--- src/rtl/kbd_pkg.sv ---
// Shared definitions for the keyboard field packer: key codes, field-select
// encodings and the controller state type.
package kbd_pkg;

    localparam logic [7:0] NUL    = 8'h00;
    localparam logic [7:0] BKSP   = 8'h08;
    localparam logic [7:0] ENTER  = 8'h13;
    localparam logic [7:0] DIGIT0 = 8'h30;
    localparam logic [7:0] DIGIT9 = 8'h39;

    localparam logic [1:0] SEL_NONE = 2'b00;
    localparam logic [1:0] SEL_CMD  = 2'b01;
    localparam logic [1:0] SEL_NUM  = 2'b10;
    localparam logic [1:0] SEL_NEX  = 2'b11;

    typedef enum logic [2:0] {
        IDLE   = 3'd0,
        HOLD   = 3'd1,
        ACCEPT = 3'd2,
        CONV   = 3'd3,
        DONE   = 3'd4
    } state_t;

    function automatic logic is_digit(input logic [7:0] code);
        return (code >= DIGIT0) && (code <= DIGIT9);
    endfunction

endpackage

--- src/rtl/kbd_field_packer_dec_acc.sv ---
// Digit-serial decimal accumulator: acc <= acc*10 + digit on each step,
// cleared by start.
module dec_acc #(
    parameter int ACC_W = 13
) (
    input  logic             clk,
    input  logic             reset,
    input  logic             start,
    input  logic             step,
    input  logic [3:0]       digit,
    output logic [ACC_W-1:0] acc
);

    always_ff @(posedge clk) begin
        if (reset) begin
            acc <= '0;
        end else if (start) begin
            acc <= '0;
        end else if (step) begin
            acc <= acc * ACC_W'(10) + ACC_W'(digit);
        end
    end

endmodule

--- src/rtl/kbd_field_packer.sv ---
// Packs debounced PS/2 key codes into a command byte, a next-command byte or a
// right-aligned decimal field that is converted to binary on Enter.
module kbd_field_packer
    import kbd_pkg::*;
#(
    parameter int NDIG    = 3,
    parameter int VAL_W   = 9,
    parameter int MAX_VAL = 359,
    parameter int HOLDOFF = 10000000
) (
    input  logic                clk,
    input  logic                reset,
    input  logic [1:0]          sel,
    input  logic                key_valid,
    input  logic [7:0]          key_code,
    output logic [7:0]          cmd_out,
    output logic [7:0]          nex_out,
    output logic [VAL_W-1:0]    val_out,
    output logic [8*NDIG-1:0]   disp_out,
    output logic                enter_pulse,
    output logic                val_valid,
    output logic                range_err,
    output logic                busy,
    output state_t              dbg_state
);

    localparam int ACC_W  = VAL_W + 4;
    localparam int CNT_W  = (HOLDOFF > 1) ? $clog2(HOLDOFF) : 1;
    localparam int FILL_W = $clog2(NDIG + 1);
    localparam logic [8*NDIG-1:0] BLANK = {NDIG{DIGIT0}};

    // key_valid is a one-cycle strobe with no back-pressure: a key is taken
    // only in IDLE, any strobe seen in another state is lost.
    state_t              state_q, state_d;
    logic [CNT_W-1:0]    hold_cnt;
    logic [FILL_W-1:0]   conv_idx;
    logic [FILL_W-1:0]   fill_q;
    logic [7:0]          code_q;
    logic [7:0]          pend_q;
    logic [1:0]          sel_q;
    logic [8*NDIG-1:0]   buf_q;
    logic [8*NDIG-1:0]   buf_push;
    logic [8*NDIG-1:0]   buf_pop;
    logic [3:0]          digit;
    logic [ACC_W-1:0]    acc;
    logic                acc_start;
    logic                acc_step;

    always_ff @(posedge clk) begin
        if (reset) begin
            state_q <= IDLE;
        end else begin
            state_q <= state_d;
        end
    end

    always_comb begin
        state_d = state_q;
        case (state_q)
            IDLE:    if (key_valid) state_d = HOLD;
            HOLD:    if (hold_cnt == CNT_W'(HOLDOFF - 1)) state_d = ACCEPT;
            ACCEPT:  state_d = (sel == SEL_NUM && code_q == ENTER) ? CONV : IDLE;
            CONV:    if (conv_idx == FILL_W'(NDIG - 1)) state_d = DONE;
            DONE:    state_d = IDLE;
            default: state_d = IDLE;
        endcase
    end

    // New digits enter at the least significant byte; backspace refills the MSD with '0'.
    generate
        if (NDIG > 1) begin : g_multi
            assign buf_push = {buf_q[8*NDIG-9:0], code_q};
            assign buf_pop  = {DIGIT0, buf_q[8*NDIG-1:8]};
        end else begin : g_single
            assign buf_push = code_q;
            assign buf_pop  = DIGIT0;
        end
    endgenerate

    always_comb begin
        digit = '0;
        for (int i = 0; i < NDIG; i++) begin
            if (conv_idx == FILL_W'(i)) digit = buf_q[8*(NDIG-1-i) +: 4];
        end
    end

    assign acc_start = (state_q == ACCEPT);
    assign acc_step  = (state_q == CONV);

    dec_acc #(.ACC_W(ACC_W)) u_dec_acc (
        .clk   (clk),
        .reset (reset),
        .start (acc_start),
        .step  (acc_step),
        .digit (digit),
        .acc   (acc)
    );

    always_ff @(posedge clk) begin
        if (reset) begin
            hold_cnt    <= '0;
            conv_idx    <= '0;
            fill_q      <= '0;
            code_q      <= '0;
            pend_q      <= '0;
            sel_q       <= SEL_NONE;
            buf_q       <= BLANK;
            cmd_out     <= '0;
            nex_out     <= '0;
            val_out     <= '0;
            enter_pulse <= 1'b0;
            val_valid   <= 1'b0;
            range_err   <= 1'b0;
        end else begin
            enter_pulse <= 1'b0;
            val_valid   <= 1'b0;
            range_err   <= 1'b0;
            sel_q       <= sel;
            case (state_q)
                IDLE: begin
                    hold_cnt <= '0;
                    if (sel != sel_q) begin
                        buf_q  <= BLANK;
                        fill_q <= '0;
                        pend_q <= '0;
                    end
                    if (key_valid) code_q <= key_code;
                end
                HOLD: hold_cnt <= hold_cnt + CNT_W'(1);
                ACCEPT: begin
                    conv_idx <= '0;
                    if (code_q != NUL) begin
                        case (sel)
                            SEL_NUM: begin
                                if (code_q == ENTER) begin
                                    enter_pulse <= 1'b1;
                                end else if (code_q == BKSP) begin
                                    buf_q <= buf_pop;
                                    if (fill_q != '0) fill_q <= fill_q - FILL_W'(1);
                                end else if (is_digit(code_q) && fill_q < FILL_W'(NDIG)) begin
                                    buf_q  <= buf_push;
                                    fill_q <= fill_q + FILL_W'(1);
                                end
                            end
                            SEL_CMD, SEL_NEX: begin
                                if (code_q == ENTER) begin
                                    enter_pulse <= 1'b1;
                                    if (sel == SEL_CMD) cmd_out <= pend_q;
                                    else                nex_out <= pend_q;
                                end else begin
                                    pend_q <= code_q;
                                end
                            end
                            default: ;
                        endcase
                    end
                end
                CONV: conv_idx <= conv_idx + FILL_W'(1);
                DONE: begin
                    if (acc > ACC_W'(MAX_VAL)) begin
                        range_err <= 1'b1;
                    end else begin
                        val_out   <= acc[VAL_W-1:0];
                        val_valid <= 1'b1;
                    end
                    buf_q  <= BLANK;
                    fill_q <= '0;
                end
                default: ;
            endcase
        end
    end

    assign disp_out  = buf_q;
    assign busy      = (state_q != IDLE);
    assign dbg_state = state_q;

endmodule

--- config.mk ---
export PLATFORM = ihp-sg13g2
export DESIGN_NAME = kbd_field_packer
export DESIGN_NICKNAME = d
export VERILOG_FILES = /design/src/rtl/kbd_pkg.sv /design/src/rtl/kbd_field_packer_dec_acc.sv /design/src/rtl/kbd_field_packer.sv
export SDC_FILE = /design/constraint.sdc
export NUM_CORES = 1
export LEC_CHECK = 0
export BUFFER_PORTS_ARGS = -buffer_cell sg13g2_buf_2
export CAP_MARGIN = 20
export CELL_PAD_IN_SITES_DETAIL_PLACEMENT = 0
export CELL_PAD_IN_SITES_GLOBAL_PLACEMENT = 2
export CORE_ASPECT_RATIO = 1.5
export CORE_MARGIN = 30
export CORE_UTILIZATION = 40
export DETAILED_ROUTE_END_ITERATION = 10
export PLACE_DENSITY = 0.93
export SETUP_SLACK_MARGIN = 0.15
export SLEW_MARGIN = 20
export SYNTH_ARGS = -nofsm -noshare
export SYNTH_HDL_FRONTEND = slang
export SYNTH_HIERARCHICAL = 1
export SYNTH_SLANG_ARGS = --single-unit
--- constraint.sdc ---
create_clock -name clk -period 4.3 [get_ports clk]
set_clock_uncertainty 0.15 [all_clocks]
set_input_delay 0.43 -clock clk [delete_from_list [all_inputs] [get_ports clk]]
set_output_delay 0.43 -clock clk [all_outputs]
set_load 0.005 [all_outputs]
==> summary.md, run 1 <==
| Metric | Value |
|---|---|
| Status | `complete, but fails checks` |
| Failing checks | `fanout limit` |
| DR pass1 iterations | `4` |
| Worst-Skew Late Latency | `roughly 370 ps` |
| Cts bufs inserted | `49` |
| Post-route setup TNS | `0 ps` |
| Largest net degree at the start of global routing | `17` |
| Antenna cells | `0` |
| Routed WL | `28290 um` |
| Register Area | `about 5600 sq um` |
| Total gr overflow | `0` |
| Layout area overhead | `22.68%` |
| CTS tree | `built` |
| Post-synth top cells | `nand2_1, dfrbpq_1, a21oi_1, nor2_1, o21ai_1` |
| Gpl congestion | `0.4739` |
| Initial Util | `between 40 and 50%` |
| Max_slew headroom | `between 80% and 90%` |
| First-pass GRT wire length | `approximately 43000 um` |
| Fin crit share | `54.76%` |
| Die Span Y | `279.0 um` |
| RSZ-0062 raised after global routing | `false` |
| WL Metal2 | `~17000 um` |
| Syn Area/Cell | `between 10 and 15 sq um` |
| Max Buffers Root-to-Sink | `3` |
| Largest cells by area after synthesis | `dfrbpq_1, nand2_1, a21oi_1` |
| Vias in the first global route | `around 6400` |
| Fillers | `about 1900` |
| Synthesized flop and latch total | `114` |
| Maximum vdd drop | `roughly 0.0035 V` |
| CP max stage delay | `~270 ps` |
| LEAKAGE | `approximately 1.0 uW` |
| Num tapcells | `0` |
| Post-synth top area share | `43.66%` |
| DIE AREA | `57480 sq um` |
| Critical path class | `reg2reg` |
| Critical path data required time | `around 4400 ps` |
| Nets | `between 1000 and 1500` |
| Worst EP arrival | `about 2400 ps` |
| Design area | `approximately 16000 sq um` |
| GR Util All Layers | `6.562%` |
| Critical Path Sink Type | `flip-flop` |
| Max Cap Violations | `0` |
| Quantity of hold-fixing buffers added after cts | `0` |
| Post-DRT Antenna Nets | `0` |
| Number of cells in the design after placement | `roughly 1100` |
| Routed vias/inst | `5.869` |
| Final Hold Viols | `0` |
| Die W | `just over 200 um` |
| Core ar. | `31340 sq um` |
| Antenna violations before repair | `0` |
| Max-slew violations | `0` |
| CTS root buf | `buf_8` |
| Yosys top cell by area | `dfrbpq_1` |
| 1st-iter DRT viols | `~380` |
| Routed WL per cell | `about 25 um` |
| Metal4 Wirelength | `about 1200 um` |
| DRC Markers | `0` |
| HP Class | `in2reg` |
| Crit path max fanout | `8` |
| Post-Syn Instances | `between 800 and 900` |
| Slowest cell on crit path | `nand4_1` |
| WL Metal3 | `10440 um` |
| Crit path cell chain | `buf_1 > a21oi_1 > o21ai_1 > nand2_1 > nor3_1 > nor3_1 > nand3b_1 > nor3_2 > nand4_1 > xnor2_1 > a21oi_2 > xnor2_1 > o21ai_1` |
| Final min period | `roughly 2400 ps` |
| Dpl hpwl | `about 22000 um` |
| Post-Layout Cell Count | `roughly 1100` |
| CP Launch Type | `flip-flop` |
| DP Area | `between 10000 and 15000 sq um` |
| Boundary Pins | `69` |
| Post-cts sizing count | `0` |
| Share of layout cells above drive strength 1 | `a little under an eighth` |
| # setup viols final | `0` |
| CTS sink cnt | `between 100 and 150` |
| Leading cell type by number of instances after synthesis | `nand2_1` |
| Slew @ Worst Pin | `approximately 380 ps` |
| H-Tree Depth | `5` |
| Via count | `6608` |
| Library cells used by synthesis | `34` |
| Area of the multi-input gates | `between 6000 and 7000 sq um` |
| Sequential-to-total area share from yosys stat | `a little over two fifths` |
| Synth Warn # | `4` |
| Post-CTS Setup Repair Bufs | `0` |
| Max-fanout violation count | `1` |
| Buffers added on ports | `roughly 70` |
| Mapped cell area | `between 10000 and 15000 sq um` |
| Fmax | `~420 MHz` |
| # rows | `57` |
| Clock slew at reported path FFs | `30 ps` |
| Ys flop type | `dfrbpq_1` |
| Pwr/cell area | `roughly 200 nW/um^2` |
-- metrics by stage --
step / hold slack [ps] / worst slack [ps] / power [uW] / utilization [%]
2_1_floorplan: 122.3 / 2146 / 1547 / -
3_3_place_gp: 132.1 / 2010 / 1581 / 45.04
3_5_place_dp: 136.8 / 1958 / 1580 / 45.04
4_1_cts: 60.43 / 1959 / 3148 / 50.08
5_1_grt: 48.59 / 1708 / 3219 / 50.08
6_report: 86.41 / 1945 / 3129 / 50.08
-- placed cells by master (no fill, tap or decap) --
master      n
or4_1       3
buf_2      68
and3_1      9
o21ai_1    66
and2_1     13
a21oi_1   100
nor2_1     78
nand3b_1    9
a21oi_2     5
nand3_1    43
mux2_1     21
nand4_1    13
dfrbpq_1  114
nor3_1     27
xnor2_1    22
nor4_1     10
tiehi     114
buf_8      33
a21o_1     18
or2_1       8
xor2_1     11
or3_1       3
nor3_2      1
nand2_1   128
nor2_2      1
inv_1      44
nor4_2      4
a22oi_1    18
and4_1      5
a221oi_1    4
nand2b_1   30
buf_16     16
buf_1      72
nor2b_1    15
-- critical path: cells and delay by family, from the launching register on --
family / cells / cell delay, ps
AND/OR/NAND/NOR: 6 / 1000
AO/OA/AOI/OAI: 4 / 480
buffers and inverters: 1 / 160
XOR/XNOR: 2 / 250
flip-flops: 1 / 210
-- per-layer routing --
layer | part of all wire (%) | vias to the layer above | track usage (%)
Metal1 | - | 3474 | -
Metal2 | 59 | 2964 | 18.67
Metal3 | 37 | 167 | 8.582
Metal4 | 4.2 | 3 | 0.1226
Metal5 | 0.018 | - | 0
-- layout make-up --
| cell class | count | share of cell area, % |
|---|---|---|
| clock buffer | 49 | 9.585 |
| sequential | 114 | 35.59 |
| tie | 114 | 5.272 |
| clock inverter | 14 | 0.4856 |
| multi-input combinational | 665 | 40.77 |
| inverter | 30 | 1.041 |
| timing repair buffer | 140 | 7.261 |
-- logic make-up after synthesis --
logic type / Yosys count / share of synthesized area [%]
and+or+nand+nor: 400 / 27.18
AOI/OAI and AO/OA: 211 / 16.11
DFF: 114 / 43.66
buffers and inverters: 99 / 6.213
xor gates and xnor gates: 33 / 3.745
muxes: 21 / 2.979
other: 2 / 0.1135
-- flip-flops by register name (all words and copies together), names as in the netlist --
| name | count |
|---|---|
| cmd_out | 8 |
| code_q | 8 |
| conv_idx | 2 |
| dbg_state | 3 |
| disp_out | 24 |
| enter_pulse | 1 |
| fill_q | 2 |
| hold_cnt | 24 |
| nex_out | 8 |
| pend_q | 8 |
| range_err | 1 |
| sel_q | 2 |
| u_dec_acc/acc | 13 |
| val_out | 9 |
| val_valid | 1 |
-- where the power goes --
| group | total, uW | switching [uW] | internal [uW] |
|---|---|---|---|
| Sequential | 1450 | 11.3 | 1440 |
| Clock | 1560 | 448 | 1110 |
| Combinational | 117 | 83.7 | 33.4 |
-- final timing paths --
kind	startpoint	end	slack, ps	depth (start not counted)
setup reg to reg	conv_idx[1]	u_dec_acc/acc[11]	1950	13
hold / removal	key_code[7]	code_q[7]	90	3
setup / recovery	conv_idx[1]	u_dec_acc/acc[11]	1950	13
hold reg to reg	nex_out[6]	nex_out[6]	140	2
Power figures use the tool's default switching activity.
==> run 2: changes to the inputs <==
Settings changed: CORE_UTILIZATION 40 to 39, PLACE_DENSITY 0.93 to 0.91.
Clock period 4.3 ns to 2.2 ns, I/O delays scaled along.
==> run 2 against run 1 <==
The flow still finishes with violations (fanout limit). Sequential power is 95% higher. Utilization up 0.62 points. Worst hold slack improved by 53 ps. Non-clock buffer count rose by 58. Sequential cell count unchanged. Critical endpoint unchanged.
==> summary.md, run 2 (synthesis gave the netlist of run 1 again) <==
| Metric | Value |
|---|---|
| Total gr overflow | `0 (unchanged)` |
| WL Metal3 | `10730 um (+2.7%)` |
| Share of layout cells above drive strength 1 | `14.61% (+3.2 points)` |
| Cts bufs inserted | `49 (unchanged)` |
| Fin crit share | `89.72% (+35 points)` |
| Die Span Y | `281.8 um (+1.0%)` |
| Routed WL | `29540 um (+4.4%)` |
| Most frequent cells in the layout | `nand2_1, tiehi, dfrbpq_1` |
| Boundary Pins | `69 (unchanged)` |
| Maximum vdd drop | `0.01163 V (+230%)` |
| Failing checks | `fanout limit` |
| Post-DRT Antenna Nets | `0 (unchanged)` |
| DR pass1 iterations | `4 (unchanged)` |
| Buffers added on ports | `68 (unchanged)` |
| Max-slew violations | `0 (unchanged)` |
| Overall power | `6127 uW (+96%)` |
| Num tapcells | `0 (unchanged)` |
| Routed vias/inst | `5.768 (-1.7%)` |
| Final Hold Viols | `0 (unchanged)` |
| H-Tree Depth | `5 (unchanged)` |
| CP Launch Type | `flip-flop` |
| Gpl congestion | `0.4774 (+0.74%)` |
| Vias in the first global route | `6728 (+5.5%)` |
| RSZ-0062 raised after global routing | `true` |
| HP Class | `reg2reg` |
| CTS root buf | `buf_8` |
| Worst EP arrival | `2060 ps (-380 ps)` |
| Metal4 Wirelength | `947 um (-19%)` |
| Post-route setup TNS | `0 ps (unchanged)` |
| Fmax | `506.6 MHz (+19%)` |
| Clock slew at reported path FFs | `20 ps (about the same)` |
| Final min period | `1974 ps (-381.1 ps)` |
| Commonest non-fill, non-tap cell in the layout | `nand2_1` |
| GR Util All Layers | `6.714% (+0.15 points)` |
| WL Metal2 | `17860 um (+7.2%)` |
| Max Buffers Root-to-Sink | `3 (unchanged)` |
| CTS tree | `built` |
| CP max stage delay | `230 ps (-40 ps)` |
| Via count | `6829 (+3.3%)` |
| Crit path max fanout | `8 (unchanged)` |
| Critical Path Sink Type | `flip-flop` |
| Die W | `207.9 um (+0.90%)` |
| Slew @ Worst Pin | `405.0 ps (+21.55 ps)` |
| Nets | `1185 (+5.1%)` |
| 1st-iter DRT viols | `442 (+15%)` |
| Routed WL per cell | `24.95 um (-0.70%)` |
| Max-fanout violation count | `1 (unchanged)` |
| Core ar. | `32310 sq um (+3.1%)` |
| Critical path class | `reg2reg` |
| LEAKAGE | `1.066 uW (+2.2%)` |
| CTS sink cnt | `114 (unchanged)` |
| Largest net degree at the start of global routing | `17 (unchanged)` |
| # rows | `58 (+1.8%)` |
| Antenna cells | `0 (unchanged)` |
| DRC Markers | `0 (unchanged)` |
| Slowest cell on crit path | `dfrbpq_2` |
| Max_slew headroom | `83.85% (-0.86 points)` |
| Status | `complete, but fails checks` |
| Antenna violations before repair | `0 (unchanged)` |
| First-pass GRT wire length | `45230 um (+4.1%)` |
| Layout area overhead | `28.04%` |
| Dpl hpwl | `22750 um (+4.5%)` |
| Pwr/cell area | `374.1 nW/um^2 (+88%)` |
| DIE AREA | `58580 sq um (+1.9%)` |
| Crit path cell chain | `buf_1 > nor2b_2 > nand2_1 > o21ai_1 > nand2_2 > a21oi_2 > nor3_1 > nand3b_1 > nor3_2 > nand4_1 > buf_2 > xnor2_1 > a21oi_2 > xnor2_1 > o21ai_1` |
| Initial Util | `39.59% (-1.2 points)` |
| Max Cap Violations | `0 (unchanged)` |
| # setup viols final | `0 (unchanged)` |
| Critical path data required time | `2290 ps (-2100 ps)` |
| Worst-Skew Late Latency | `370 ps (about the same)` |
[run 2: final cells by class]
| cell class | count | area (sq um) |
|---|---|---|
| repair buffers | 198 | 1745 |
| flip-flops and latches | 114 | 5601 |
| fillers | 1961 | 15930 |
| clock inverters | 14 | 76.20 |
| clock buffers | 49 | 1504 |
| tie cells | 114 | 827.4 |
| inverters | 30 | 166.9 |
| multi-input cells | 665 | 6457 |
[run 2: stage by stage]
step | instance area (sq um) | hold slack (ps) | cells | worst slack [ps] | util (%)
after floorplan | 13610 | 122.3 | 992 | 172.9 | -
after global placement | 14350 | 133.1 | 1089 | 94.76 | 44.42
after detailed placement | 14350 | 138.3 | 1089 | 82.62 | 44.42
after CTS | 16140 | 141.6 | 1166 | 150.2 | 49.97
after global routing | 16380 | 160.8 | 1184 | 98.41 | 50.70
final | 16380 | 139.6 | 1184 | 226.2 | 50.70
[run 2: what timing repair did]
item | in CTS | in global routing
cloned | 0 | 0
hold buffers | 12 | 0
endpoints found under the hold margin | 14 | 0
gates resized for setup | 0 | 30
setup buffers | 2 | 18
pin swaps | 1 | 16
endpoints found under the setup margin | 3 | 8
[run 2: path summary, 6_finish.rpt]
path	to	depth (start not counted)	slack, ps	from
worst max-delay path	u_dec_acc/acc[11]	15	230	conv_idx[1]
worst min-delay path	nex_out[3]	2	140	nex_out[3]
worst min register to register	nex_out[3]	2	140	nex_out[3]
worst max register to register	u_dec_acc/acc[11]	15	230	conv_idx[1]
[run 2: worst max-delay path, delay by kind of cell, from the launching register on]
kind,cells,cell delay (ps)
buf+inv,2,210
flops,1,230
compound gates,4,370
simple gates,7,690
xor+xnor,2,200
[run 2: routing by layer]
| layer | GRT usage [%] | vias to the layer above | share of wire [%] |
|---|---|---|---|
| Metal5 | 0 | - | 0 |
| Metal4 | 0.08104 | 0 | 3.2 |
| Metal3 | 8.894 | 146 | 36 |
| Metal1 | - | 3592 | - |
| Metal2 | 18.84 | 3091 | 60 |
[run 2: power by group]
group | internal (uW) | switching (uW) | total [uW]
clock network | 2170 | 865 | 3040
registers | 2820 | 15.0 | 2830
logic | 82.4 | 175 | 258
total | 5070 | 1050 | 6130
==> run 3: changes to the inputs <==
Settings changed: ABC_AREA from default to 1, CORE_UTILIZATION 39 to 38, PLACE_DENSITY 0.91 to 0.9, SETUP_SLACK_MARGIN 0.15 to 0.3, SYNTH_HIERARCHICAL 1 to default.
==> run 3 against run 2 <==
The run still ends with fanout limit unresolved. Via count decreased by 11%. Routed wire length decreased by 14%. Clock power about the same. Sequential share of layout area increased by 2.3 points. Maximum frequency decreased by 4.0%. Die area decreased by 8.6%. Critical path depth increased by 7.
==> summary.md, run 3 <==
| Metric | Value |
|---|---|
| Leading cell type by number of instances after synthesis | `dfrbpq_1` |
| Cell mode on critical path | `buf_1` |
| Gpl congestion | `0.5015 (+5.0%)` |
| Fillers | `1734 (-12%)` |
| Share of layout cells above drive strength 1 | `16.36% (+1.7 points)` |
| Layout area overhead | `39.11%` |
| CP Buf/Inv Count | `16 (+14)` |
| Max-slew violations | `0 (unchanged)` |
| Max_slew headroom | `87.88% (+4.0 points)` |
| Critical Path Sink Type | `flip-flop` |
| Max Buffers Root-to-Sink | `3 (unchanged)` |
| Post-DRT Antenna Nets | `0 (unchanged)` |
| Cts bufs inserted | `49 (unchanged)` |
| CTS tree | `built` |
| Antenna cells | `0 (unchanged)` |
| DP Area | `12620 sq um (-12%)` |
| Vias in the first global route | `5659 (-16%)` |
| Library cells used by synthesis | `28 (-18%)` |
| Final worst-path setup slack | `143.0 ps (-83.25 ps)` |
| Mapped cell area | `11040 sq um (-14%)` |
| Boundary Pins | `69 (unchanged)` |
| RSZ-0062 raised after global routing | `true` |
| Core ar. | `28840 sq um (-11%)` |
| Initial Util | `38.27% (-1.3 points)` |
| # rows | `55 (-5.2%)` |
| Critical path class | `reg2reg` |
| Crit path cell chain | `nand3_1 > nor2_2 > buf_2 > nand2_2 > nor2_2 > buf_1 > buf_1 > buf_1 > buf_1 > buf_1 > buf_1 > buf_1 > buf_1 > buf_1 > buf_1 > buf_1 > buf_1 > buf_1 > buf_1 > buf_1 > o21ai_1 > a21oi_1` |
| Antenna violations before repair | `0 (unchanged)` |
| Most frequent cells in the layout | `buf_1, tiehi, a21oi_1` |
| LEAKAGE | `0.9138 uW (-14%)` |
| Synthesized flop and latch total | `114 (unchanged)` |
| Worst-Skew Late Latency | `370 ps (about the same)` |
| Die W | `199.2 um (-4.2%)` |
| Num tapcells | `0 (unchanged)` |
| Final Hold Viols | `0 (unchanged)` |
| H-Tree Depth | `5 (unchanged)` |
| Total gr overflow | `0 (unchanged)` |
| Via count | `6048 (-11%)` |
| Failing checks | `fanout limit` |
| Dpl hpwl | `18230 um (-20%)` |
| Status | `complete, but fails checks` |
| Ys flop type | `dfrbpq_1` |
| CP max stage delay | `190 ps (-40 ps)` |
| Post-synth top area share | `50.60% (+6.9 points)` |
| GR Util All Layers | `6.170% (-0.54 points)` |
| Fin crit share | `93.50% (+3.8 points)` |
| Routed vias/inst | `5.347 (-7.3%)` |
| Worst EP arrival | `2150 ps (+90 ps)` |
| Area of the multi-input gates | `4752 sq um (-26%)` |
| Slew @ Worst Pin | `303.9 ps (-101.0 ps)` |
| Reg2Reg Setup Slack | `140 ps (-80 ps)` |
| HP Class | `in2reg` |
| DR pass1 iterations | `4 (unchanged)` |
| Maximum vdd drop | `0.01359 V (+17%)` |
| Overall power | `8174 uW (+33%)` |
| # setup viols final | `0 (unchanged)` |
| 1st-iter DRT viols | `317 (-28%)` |
| Syn Area/Cell | `14.68 sq um (+0.97%)` |
| Place WS | `80.14 ps (-2.490 ps)` |
| First-pass GRT wire length | `37770 um (-16%)` |
| Largest cells by area after synthesis | `dfrbpq_1, a21oi_1, o21ai_1` |
| Slowest cell on crit path | `dfrbpq_2` |
| Routed WL per cell | `22.50 um (-9.8%)` |
| Max Cap Violations | `0 (unchanged)` |
| Max-fanout violation count | `1 (unchanged)` |
| Yosys top cell by area | `dfrbpq_1` |
| Design area | `15350 sq um (-6.3%)` |
| Post-synth top cells | `dfrbpq_1, a21oi_1, nand2_1, inv_1, o21ai_1` |
| Commonest non-fill, non-tap cell in the layout | `buf_1` |
| Final Util | `53.24% (+2.5 points)` |
| Register Area | `5605 sq um (about the same)` |
| Largest net degree at the start of global routing | `17 (unchanged)` |
| Nets | `1132 (-4.5%)` |
| Buffers added on ports | `68 (unchanged)` |
| CTS sink cnt | `114 (unchanged)` |
| Top Family by Delay on Critical Path | `buffers and inverters` |
| Pwr/cell area | `532.4 nW/um^2 (+42%)` |
| DIE AREA | `53520 sq um (-8.6%)` |
| Sequential-to-total area share from yosys stat | `50.60% (+6.9 points)` |
| CP Launch Type | `flip-flop` |
| Clock slew at reported path FFs | `30 ps (about the same)` |
| Crit path max fanout | `3 (-5)` |
| CTS root buf | `buf_8` |
| Die Span Y | `268.7 um (-4.6%)` |
| Final min period | `2057 ps (+83.25 ps)` |
| DRC Markers | `0 (unchanged)` |
| Fmax | `486.1 MHz (-4.0%)` |
| Routed WL | `25450 um (-14%)` |
| Synth Warn # | `1 (-3)` |
| Post-Syn Instances | `752 (-15%)` |
| Critical path data required time | `2290 ps (about the same)` |
## run 3: cell count changes after synthesis, moves of 13 or more
cell,previous run,this run
a21o_1,18,0
nor2_1,78,61
mux2_1,21,0
buf_2,14,1
o21ai_1,66,82
nand2_1,128,92
nand2b_1,30,14
inv_1,30,86
## run 3: where the power goes
group          switching (uW)  internal (uW)  total [uW]
clock                     875           2170        3050
combinational             928            611        1540
sequential                261           3330        3590
total                    2060           6110        8170
## run 3: cell type report
| type | count | area share (%) |
|---|---|---|
| multi-input combinational | 510 | 30.95 |
| inverter | 86 | 3.143 |
| tie | 114 | 5.389 |
| sequential | 114 | 36.50 |
| clock inverter | 14 | 0.4963 |
| timing repair buffer | 244 | 13.72 |
| clock buffer | 49 | 9.797 |
## run 3: logic make-up after synthesis
group	after synthesis	synth area share, %
compound gates	214	18.01
xor+xnor	35	4.603
buf+inv	127	7.020
flops	114	50.60
other cells	1	0.06576
simple gates	261	19.70
## run 3: routing by layer
layer	up-vias	wire, um	part of all wire [%]	global-route usage, %
Metal2	2660	15080	59	17.10
Metal4	0	918	3.6	0.06534
Metal3	149	9452	37	8.410
Metal1	3239	-	-	-
Metal5	-	0	0	0
## run 3: worst register-to-register path, stage by stage, from the launching register on
cell	delay (ps)
dfrbpq_2	190
nand3_1	130
nor2_2	80
buf_2	90
nand2_2	70
nor2_2	80
buf_1	80
buf_1	70
buf_1	60
buf_1	60
buf_1	60
buf_1	70
buf_1	60
buf_1	70
buf_1	70
buf_1	70
buf_1	60
buf_1	60
buf_1	60
buf_1	60
buf_1	70
o21ai_1	60
a21oi_1	60
## run 3: path summary, 6_finish.rpt
check / cells after the start / from / to
min: 3 / sel[1] / sel_q[1]
max: 22 / hold_cnt[2] / hold_cnt[6]
max reg2reg: 22 / hold_cnt[2] / hold_cnt[6]
min reg2reg: 2 / val_out[6] / val_out[6]
## run 3: metrics by stage
stage                     hold slack (ps)  TNS (ps)  std cells
final                               24.13         0       1131
after global routing                14.32    -8.805       1131
after CTS                           1.629         0       1061
after detailed placement            133.0         0        946
after global placement              127.4         0        946
after floorplan                     123.5         0        865
## run 3: repair_timing
item                                   CTS  global route
hold buffers                            11             0
cloned                                   0             0
resized for setup                        5            37
endpoints found under the hold margin   12             0
setup buffers                           41            70
setup endpoints to repair               39            61
pin swaps                               12            24
